### config.mk
export PLATFORM = ihp-sg13g2
export DESIGN_NAME = scheduler_sched_info_loader
export DESIGN_NICKNAME = d
export VERILOG_FILES = /design/src/rtl/scheduler_sched_info_loader_pkg.sv /design/src/rtl/scheduler_sched_info_loader.sv
export SDC_FILE = /design/constraint.sdc
export NUM_CORES = 1
export LEC_CHECK = 0
export BUFFER_PORTS_ARGS = -buffer_cell sg13g2_buf_2
export CAP_MARGIN = 0
export CELL_PAD_IN_SITES_DETAIL_PLACEMENT = 0
export CELL_PAD_IN_SITES_GLOBAL_PLACEMENT = 1
export CORE_MARGIN = 20
export CORE_UTILIZATION = 30
export DETAILED_ROUTE_END_ITERATION = 16
export PLACE_DENSITY_LB_ADDON = 0.1
export SETUP_SLACK_MARGIN = 0.05
export SLEW_MARGIN = 25
export SYNTH_ARGS = -nofsm -noshare
export SYNTH_HDL_FRONTEND = slang
export SYNTH_SLANG_ARGS = --single-unit
### constraint.sdc
create_clock -name clk -period 1.4 [get_ports clk]
set_clock_uncertainty 0.05 [all_clocks]
set_input_delay 0 -clock clk [delete_from_list [all_inputs] [get_ports clk]]
set_output_delay 0 -clock clk [all_outputs]
set_load 0.01 [all_outputs]
### src/rtl/scheduler_sched_info_loader_pkg.sv
// sched_info_pkg: sched-info entry layout, config-stream field positions and loader states.
package sched_info_pkg;
    localparam int TYPE_W        = 34;
    localparam int ID_W          = 8;
    localparam int CNT_W         = 8;
    localparam int ENTRY_W       = TYPE_W + ID_W + CNT_W;
    localparam int CNT_LSB       = 0;
    localparam int ID_LSB        = CNT_LSB + CNT_W;
    localparam int TYPE_LSB      = ID_LSB + ID_W;
    localparam int HDR_N_LSB     = 0;
    localparam int HDR_N_W       = 8;
    localparam int DESC_TYPE_LSB = 0;
    localparam int DESC_CNT_LSB  = 40;

    typedef enum logic [2:0] {
        S_IDLE,
        S_HDR,
        S_ENTRY,
        S_DRAIN,
        S_CLEAR
    } loaderState_t;

    function automatic logic [ENTRY_W-1:0] makeEntry(
        input logic [TYPE_W-1:0] taskType,
        input logic [ID_W-1:0]   firstId,
        input logic [CNT_W-1:0]  count
    );
        logic [ENTRY_W-1:0] e;
        e = '0;
        e[TYPE_LSB +: TYPE_W] = taskType;
        e[ID_LSB +: ID_W]     = firstId;
        e[CNT_LSB +: CNT_W]   = count;
        return e;
    endfunction
endpackage

### src/rtl/scheduler_sched_info_loader.sv
// scheduler_sched_info_loader: fills the sched-info memory from a header + descriptor stream,
// assigning first accelerator IDs as a running sum and zero-filling unused entries.
module scheduler_sched_info_loader
    import sched_info_pkg::*;
#(
    parameter int MAX_ACC_TYPES = 16,
    parameter int ACC_TYPE_BITS = $clog2(MAX_ACC_TYPES)
) (
    input  logic                     clk,
    input  logic                     rst,
    input  logic                     start,
    input  logic [63:0]              cfg_tdata,
    input  logic                     cfg_tvalid,
    output logic                     cfg_tready,
    output logic [ACC_TYPE_BITS-1:0] scheduleData_portA_addr,
    output logic                     scheduleData_portA_en,
    output logic [ENTRY_W-1:0]       scheduleData_portA_din,
    output logic                     busy,
    output logic                     done,
    output logic                     error,
    output logic [ACC_TYPE_BITS:0]   num_acc_types,
    output logic [7:0]               num_accs
);
    localparam logic [ACC_TYPE_BITS:0] MAX_IDX = (ACC_TYPE_BITS+1)'(MAX_ACC_TYPES);
    localparam logic [HDR_N_W-1:0]     MAX_N   = HDR_N_W'(MAX_ACC_TYPES);

    loaderState_t           state;
    logic [ACC_TYPE_BITS:0] idx;
    logic [ACC_TYPE_BITS:0] loadCnt;
    logic [HDR_N_W-1:0]     drainCnt;
    logic [8:0]             sum;

    logic [HDR_N_W-1:0] hdrN;
    logic [TYPE_W-1:0]  descType;
    logic [CNT_W-1:0]   descCnt;
    logic [8:0]         nextSum;
    logic               hdrOver;
    logic               sumOvf;
    logic               lastEntry;
    logic               accept;
    logic               unusedBits;

    assign cfg_tready = state inside {S_HDR, S_ENTRY, S_DRAIN};

    always_comb begin
        hdrN       = cfg_tdata[HDR_N_LSB +: HDR_N_W];
        descType   = cfg_tdata[DESC_TYPE_LSB +: TYPE_W];
        descCnt    = cfg_tdata[DESC_CNT_LSB +: CNT_W];
        nextSum    = sum + 9'(descCnt);
        hdrOver    = hdrN > MAX_N;
        sumOvf     = nextSum[8];
        lastEntry  = (idx + 1'b1) == loadCnt;
        accept     = cfg_tvalid & cfg_tready;
        unusedBits = ^{cfg_tdata[63:48], cfg_tdata[39:34]};
    end

    always_ff @(posedge clk) begin
        if (rst) begin
            state                   <= S_IDLE;
            idx                     <= '0;
            loadCnt                 <= '0;
            drainCnt                <= '0;
            sum                     <= '0;
            scheduleData_portA_addr <= '0;
            scheduleData_portA_en   <= 1'b0;
            scheduleData_portA_din  <= '0;
            busy                    <= 1'b0;
            done                    <= 1'b0;
            error                   <= 1'b0;
            num_acc_types           <= '0;
            num_accs                <= '0;
        end else begin
            scheduleData_portA_en <= 1'b0;
            case (state)
                S_IDLE: begin
                    if (start) begin
                        state <= S_HDR;
                        busy  <= 1'b1;
                        done  <= 1'b0;
                        error <= 1'b0;
                        sum   <= '0;
                    end
                end
                S_HDR: begin
                    if (accept) begin
                        idx      <= '0;
                        loadCnt  <= hdrOver ? MAX_IDX : (ACC_TYPE_BITS+1)'(hdrN);
                        drainCnt <= hdrOver ? hdrN - MAX_N : '0;
                        if (hdrOver) error <= 1'b1;
                        state    <= (hdrN == '0) ? S_CLEAR : S_ENTRY;
                    end
                end
                S_ENTRY: begin
                    if (accept) begin
                        scheduleData_portA_en   <= 1'b1;
                        scheduleData_portA_addr <= idx[ACC_TYPE_BITS-1:0];
                        // an overflowing entry keeps its ID but gets no instances
                        scheduleData_portA_din  <= makeEntry(descType, sum[7:0], sumOvf ? '0 : descCnt);
                        if (sumOvf || descCnt == '0) error <= 1'b1;
                        if (!sumOvf) sum <= nextSum;
                        idx <= idx + 1'b1;
                        if (lastEntry) state <= (drainCnt != '0) ? S_DRAIN : S_CLEAR;
                    end
                end
                S_DRAIN: begin
                    if (accept) begin
                        drainCnt <= drainCnt - 1'b1;
                        if (drainCnt == 8'd1) state <= S_CLEAR;
                    end
                end
                S_CLEAR: begin
                    if (idx == MAX_IDX) begin
                        state         <= S_IDLE;
                        busy          <= 1'b0;
                        done          <= 1'b1;
                        num_acc_types <= loadCnt;
                        num_accs      <= sum[7:0];
                    end else begin
                        scheduleData_portA_en   <= 1'b1;
                        scheduleData_portA_addr <= idx[ACC_TYPE_BITS-1:0];
                        scheduleData_portA_din  <= '0;
                        idx                     <= idx + 1'b1;
                    end
                end
                default: state <= S_IDLE;
            endcase
        end
    end
endmodule

# Word-level counts from Yosys, hierarchy flattened
# Index checks and enable logic that the tools add are counted.
[totals]
reg_bits = 101
elab_cells = 102
in_bits = 68
out_inout_bits = 72
[classes]
magnitude_cmp = 1
n_mux = 44
addsub = 4
n_bitwise = 1
reduce_logical = 21
n_eq_ne = 18
[ops]
columns = ["cell", "count"]
rows = [
  ["2-to-1 mux 50 bit", 2],
  ["one-hot mux 50 bit (2 select lines)", 1],
  ["2-to-1 mux 8 bit", 4],
  ["2-to-1 mux 3 bit", 9],
  ["2-to-1 mux 9 bit", 3],
  ["2-to-1 mux 5 bit", 4],
  ["inequality test 2 bit (second input constant)", 9],
  ["one-hot mux 9 bit (2 select lines)", 1],
  ["logical NOT 8 bit", 2],
  ["one-hot mux 8 bit (2 select lines)", 1],
  ["one-hot mux 3 bit (5 select lines)", 1],
  ["one-hot mux 5 bit (3 select lines)", 1],
  ["2-to-1 mux 1 bit", 10],
  ["adder 9 x 8 -> 9 bit", 1],
  ["AND reduction 3 bit", 3],
  ["nonzero test 3 bit", 3],
  ["equality test 8 x 1 -> 1 bit (second input constant)", 1],
  ["greater-than comparator 8 x 5 -> 1 bit (second input constant)", 1],
  ["2-to-1 mux 4 bit", 2],
  ["one-hot mux 4 bit (2 select lines)", 1],
  ["AND reduction 4 bit", 2],
  ["nonzero test 2 bit", 4],
  ["nonzero test 8 bit", 1],
  ["subtractor 8 x 1 -> 8 bit (second input constant)", 1],
  ["other kinds (16)", 21],
]

# Depth between registers and ports, before layout
# Gate-level depths: netlist of run 1.
[depth]
ltp_word = 5
depth_mapped = 11
ltp_nobuf = 7

# Least setup slack after synthesis of run 1
# Ideal clock, no wire load.
[synth_timing]
path_type = "register -> register"
from = "reg sum[1]"
to = "reg sum[3]"
path_stages_with_launch = 10
arrival_ns = 1.324
setup_ns = 0.139
path_slack_ns = -0.114
period_less_slack_ns = 1.514
required_ns = 1.211
n_path_buf = 2
path_cell_list = "dfrbpq_1 buf_8 or2_1 a221oi_1 a21oi_1 o21ai_1 a221oi_1 buf_4 or4_1 a221oi_1"
[synth_via]
elab_chain_cells = 4
word_cells_on_any_way = 6
classes_between = "1 x add/sub; 1 x eq/ne; 3 x mux; 1 x reduce/logical"
[synth_lines]
columns = ["element", "line_no", "text"]
rows = [
  ["from (decl)", "scheduler_sched_info_loader.sv:31", "logic [8:0] sum;"],
  ["from (signal assigned)", "scheduler_sched_info_loader.sv:100", "if (!sumOvf) sum <= nextSum;"],
  ["adder 9 x 8 -> 9 bit *", "scheduler_sched_info_loader.sv:49", "nextSum = sum + 9'(descCnt);"],
  ["2-to-1 mux 9 bit", "scheduler_sched_info_loader.sv:100", ""],
  ["2-to-1 mux 9 bit", "scheduler_sched_info_loader.sv:94", "if (accept) begin"],
  ["one-hot mux 9 bit (2 select lines)", "scheduler_sched_info_loader.sv:74", "case (state)"],
]
# Mark *: on every way between the ends. The rest lies on a longest branch, timed or not. The select of a mux whose other input is x is not followed.
# A chain may end at the register's enable or synchronous reset.

# Final worst setup path of run 1
[layout_timing]
from = "reg sum[1]"
to = "reg sum[0]"
[layout_via]
elab_chain_cells = 3
[layout_lines]
columns = ["element", "line_no"]
rows = [
  ["adder 9 x 8 -> 9 bit", "scheduler_sched_info_loader.sv:49"],
  ["inequality test 2 bit (no line)", "-"],
  ["AND reduction 4 bit (no line)", "-"],
]
# Every way passes these cells.

==> metrics, run 1 <==
antenna cells 0; antenna-violating nets left 0; FP Rows 46; Slowest-stage cell, CP dfrbpq_2; routed len/inst 24.7 um; Yosys reg bits 100; Most common cell on crit path a221oi_1; MaxCap Viol Count 0; Die H around 220 um; critical path's top delay family compound AO/OA/AOI/OAI gates; Netlist Area Pre-Place 9660 um^2; global-route usage over all layers 6.65%; Setup crit end kind register; max incr delay on CP 190 ps; I/O Buffers 117; buffers and inverters on the worst path 4; Final Non-Filler Cells a little under 1000; fraction of layout cells with a size suffix above 1 between 20% and 30%; max-slew violations 0; Tmin final between 1500 and 2000 ps; number of DRC markers in iteration 0 263; Setup crit start sum[1]; total power 9.40 mW; routed wire length ~24000 um; Final Instance Area about 14000 um^2; CTS max path bufs 2; final setup fails 17; Syn Inst Count 605; DR pass1 iterations 4; vias roughly 5300; Sequential cell area around 4900 um^2; core area 31100 um^2; Reg clk slew, reported paths 30 ps; Critical Path, Cell by Cell or2_1 -> a221oi_1 -> buf_2 -> buf_8 -> nor2_2 -> o21ai_1 -> a221oi_1 -> buf_1 -> buf_8 -> nand3b_1 -> a221oi_1; area grow syn2layout 44.3%; CP Class reg -> reg; Sink Count 100; Die Width around 220 um; Die ar. just under 50000 um^2; cts bufs inserted 17; FF-to-FF End sum[0]; failing checks max-fanout violations, negative setup slack; final hold vios 0; number of vias per cell 5.45; root buf cell buf_8; launching point of the worst reg2reg path sum[1]; hold wc startpoint cfg_tdata[45]; post-route worst setup slack -267 ps; HPWL Detailed 18900 um; synth unique cells 36; Skew-Pair Late Insertion Delay 310 ps; area of the multi-input gates 4120 um^2; RePlAce Congestion 0.581; Placed Cells incl. Taps just under 900; # fillers 1915; type of the worst min-delay path in -> reg; n_taps 0; gr ovfl total 0; Critical Path AT about 1800 ps; Starting Density about 31%; status finished with violations; vias in the first global route 5578; maximum clock rate ~600 MHz; Hold Crit Endpoint scheduleData_portA_din[5]; R2R Setup Slk -270 ps; Pleak 1160 nW; power per cell area just under 700 nW/um^2; RSZ-0062 raised after global routing true; Ports 140; # nets final between 1000 and 1500; reg2reg path depth 11; crit path launch type register; mean post-synth cell area 16.0 um^2; worst slew pin tran 290 ps; initial antenna violation count 0; CTS tree built; worst hold stages 4; CP Max Fanout 5; pin count of the biggest net entering global routing 17; Residual DRC 0; register area share after synthesis 50.7%; Ys Warns 1; first-pass GRT wire length ~37000 um; period utilization 119%; CP required 1520 ps; CTS H-Tree Depth 4; max-fanout violation count 1; maximum VDD drop 0.00807 V; placed cell areas around 12000 um^2; slew margin rel. 88.4%
## repair_timing
| action | in CTS | in global routing |
|---|---|---|
| hold endpoints to repair | 54 | 0 |
| gates cloned | 0 | 0 |
| setup buffers | 17 | 14 |
| pin swaps | 26 | 70 |
| setup endpoints to repair | 70 | 79 |
| gates resized for setup | 21 | 36 |
| hold buffers | 42 | 0 |
## how the worst max path moves through the flow
stage,endpoint,depth (start not counted),slack (ps)
after global routing,sum[3],11,-370
after floorplan,sum[3],9,-110
after global placement,sum[7],9,-170
after CTS,sum[3],9,-200
after detailed placement,scheduleData_portA_din[6],10,-200
final,sum[0],11,-270
## cells in the mapped netlist, drive strengths merged
cell    number  area [um^2]
nand2       68          497
xnor2        5         72.6
nor3        11         99.8
nand3b      13          165
and4         1         14.5
and3         3         38.1
a21o         4         50.8
nand2b      15          136
or3          6         78.0
xor2         3         43.5
dfrbpq     100         4900
nand4        2         21.8
tiehi        1         7.26
or2         10         90.7
o21ai       34          308
a21oi       58          526
nor2        77          562
nand3       11         99.8
inv         18          102
buf         61          635
a22oi       51          553
or4          6         90.7
mux2         5         90.7
and2        10         90.7
a221oi      14          203
nor4         9         98.0
nor2b        9         81.6
## cell type report
type / count / share of cell area [%]
inverter: 18 / 0.742
timing repair buffer: 299 / 23.4
clock inverter: 12 / 0.469
sequential: 100 / 35.2
tie: 100 / 5.21
multi-input combinational: 425 / 29.5
clock buffer: 17 / 5.38
## worst min-delay path, stage by stage
cell	delay, ps
buf_2	80
buf_1	130
nand3b_1	80
a21oi_1	50
## placed cells by master, fill, tap and decap left out, drive strengths merged, types with 5 or more instances in the layout
| cell | n |
|---|---|
| inv | 30 |
| nor4 | 9 |
| a22oi | 51 |
| nand2b | 15 |
| dlygate4sd3 | 42 |
| or4 | 6 |
| a21oi | 58 |
| mux2 | 5 |
| xnor2 | 5 |
| nor2 | 77 |
| or2 | 10 |
| nor3 | 11 |
| buf | 274 |
| or3 | 6 |
| a221oi | 14 |
| and2 | 10 |
| nor2b | 9 |
| nand2 | 68 |
| nand3b | 13 |
| nand3 | 11 |
| tiehi | 100 |
| dfrbpq | 100 |
| o21ai | 34 |
## where the power goes
part	total, mW	switching [mW]	internal [mW]
Clock	2.63	0.892	1.74
Combinational	2.39	1.17	1.22
Sequential	4.38	0.123	4.26
Total	9.40	2.18	7.21
## metal layers
metal   wire (um)  GRT usage [%]  vias up
Metal3      11800           11.8      113
Metal2      11700           15.1     2372
Metal5          9              0        -
Metal1          -              -     2800
Metal4        583          0.110        4
## kinds of logic (layout without fill, tap and decap cells)
logic type	count (synthesis)	in the layout	synth area share, %
simple gates	251	251	22.4
compound gates	161	161	17.0
flops	100	100	50.7
buf+inv	79	346	7.63
xor+xnor	8	8	1.20
mux	5	5	0.940
other cells	1	100	0.0752
## registers in the layout (all words and copies together), names as in the netlist, 3 cells and up
name,flops
scheduleData_portA_addr,4
loadCnt,5
scheduleData_portA_din,50
state,3
drainCnt,8
num_accs,8
num_acc_types,5
sum,8
idx,5
## stage by stage
step / worst slack [ps] / hold WS (ps) / utilization (%) / TNS [ps]
after global placement: -171 / 147 / 37.7 / -4580
after detailed placement: -200 / 147 / 37.7 / -4510
after global routing: -366 / 16.2 / 44.8 / -5820
final: -267 / 15.5 / 44.8 / -3980
after floorplan: -113 / 63.9 / - / -813
after CTS: -204 / 1.73 / 43.3 / -2880
Note: power is estimated with default switching activity, not from simulation.
==> inputs of run 2 (changes only) <==
- REMOVE_ABC_BUFFERS: not set -> 1
==> metrics, run 2 (same netlist as run 1, synthesis figures left out) <==
status finished with violations; failing checks max-fanout violations, negative setup slack; type of the worst min-delay path in -> reg; internal power 7.34 mW; Critical Path AT around 1700 ps; worst hold stages 4; Final Non-Filler Cells 1000; # fillers 1908; max reg flops 50; R2R Setup Slk -140 ps; routed len/inst 23.5 um; max-slew violations 0; Setup crit end kind register; DR pass1 iterations 4; HPWL Detailed ~18000 um; launching point of the worst reg2reg path sum[1]; Reg clk slew, reported paths about 30 ps; CP Max Fanout 5; Starting Density between 30% and 40%; RePlAce Congestion 0.555; crit path launch type register; Residual DRC 0; Core Util, Final between 40% and 50%; final hold vios 0; Placed Cells incl. Taps 883; global-route usage over all layers 6.52%; antenna-violating nets left 0; Tmin final 1540 ps; Hold Crit Endpoint scheduleData_portA_din[4]; setup TNS -1870 ps; antenna cells 0; final hold slack 28.7 ps; CTS tree built; worst slew pin tran 309 ps; FF-to-FF End sum[7]; power per cell area 664 nW/um^2; fraction of layout cells with a size suffix above 1 between 20% and 30%; core area approximately 31000 um^2; post-route worst setup slack -144 ps; root buf cell buf_8; Die Width 219 um; max-fanout violation count 1; net load switching power 2.20 mW; maximum clock rate roughly 650 MHz; placed cell areas 11900 um^2; pin count of the biggest net entering global routing 17; Biggest register scheduleData_portA_din; vias in the first global route ~5600; FP Rows 46; reg2reg path depth 10; RSZ-0062 raised after global routing true; Final Instance Area 14400 um^2; Ports between 100 and 150; setup slack at placement -254 ps; slew margin rel. 87.7%; period utilization 110%; number of DRC markers in iteration 0 192; gr ovfl total 0; # nets final 1058; hold wc startpoint cfg_tdata[44]; Sw Share a little under a quarter; combinational power share a little over a quarter; Die H between 200 and 250 um; cts bufs inserted 17; MaxCap Viol Count 0; Clock power frac 27.5%; most common cell after layout, fill and taps aside buf_2; CP Class reg -> reg; CTS max path bufs 2; n_taps 0; first-pass GRT wire length 36200 um; vias ~5300; Sink Count 100; CTS H-Tree Depth 4; CP required 1520 ps; Pleak 1130 nW; total power 9.54 mW; initial antenna violation count 0; I/O Buffers 117; Die ar. 48100 um^2; final setup fails 19; commonest cells after routing, fill and taps aside buf_2, buf_1, tiehi, dfrbpq_1, nor2_1; routed wire length ~23000 um; number of vias per cell between 5 and 6; area grow syn2layout 48.8%; Flop pwr share a little under half; maximum VDD drop about 0.013 V; Skew-Pair Late Insertion Delay 300 ps
run 2: changes by cell type in the layout (fill, tap and decap cells not counted), sizes merged:
cell | before | now
buf | 274 | 301
dlygate4sd3 | 42 | 44
run 2: worst max-delay path by stage:
| stage | slack [ps] | start | depth (start not counted) | endpoint |
|---|---|---|---|---|
| 6_report | -140 | sum[1] | 10 | sum[7] |
| 5_1_grt | -270 | sum[0] | 10 | sum[0] |
| 4_1_cts | -130 | sum[0] | 10 | sum[0] |
| 3_5_place_dp | -250 | sum[1] | 8 | sum[0] |
| 3_3_place_gp | -170 | sum[0] | 9 | sum[0] |
| 2_1_floorplan | -930 | state[1] | 6 | sum[0] |
run 2: layout make-up:
| class | count | area, um^2 | area share [%] |
|---|---|---|---|
| clock buffers | 17 | 749 | 5.21 |
| clock inverters | 12 | 65.3 | 0.454 |
| inverters | 18 | 102 | 0.707 |
| multi-input cells | 425 | 4170 | 29.0 |
| flip-flops and latches | 100 | 4910 | 34.1 |
| tie cells | 100 | 726 | 5.05 |
| repair buffers | 328 | 3660 | 25.4 |
run 2: critical path, cell delays in order (launching register included):
cell      delay, ps
dfrbpq_2        190
or2_1           120
a221oi_1        140
buf_2           130
a21oi_2          70
o21ai_1         120
a221oi_1        130
buf_4           120
buf_2            80
or4_2           200
o21ai_1          90
run 2: repair_timing:
| item | 4_1_cts | 5_1_grt |
|---|---|---|
| setup buffers | 22 | 26 |
| endpoints found under the hold margin | 53 | 0 |
| gates resized for setup | 36 | 42 |
| hold buffers | 44 | 0 |
| pin swaps | 37 | 55 |
| setup endpoints to repair | 72 | 86 |
run 2: power groups by stage:
stage / registers [mW] / logic (mW) / clock network, mW
finish: 4.38 / 2.53 / 2.63
global route: 4.40 / 2.76 / 2.82
CTS: 4.37 / 2.15 / 2.70
detailed placement: 4.41 / 1.90 / 0
global placement: 4.40 / 1.89 / 0
floorplan: 4.45 / 0.884 / 0
run 2: metal layers:
layer | up-vias | GRT usage [%] | wire length, um
Metal5 | - | 0 | 16
Metal4 | 2 | 0 | 312
Metal3 | 71 | 11.1 | 11000
Metal2 | 2350 | 15.4 | 12100
Metal1 | 2864 | - | -
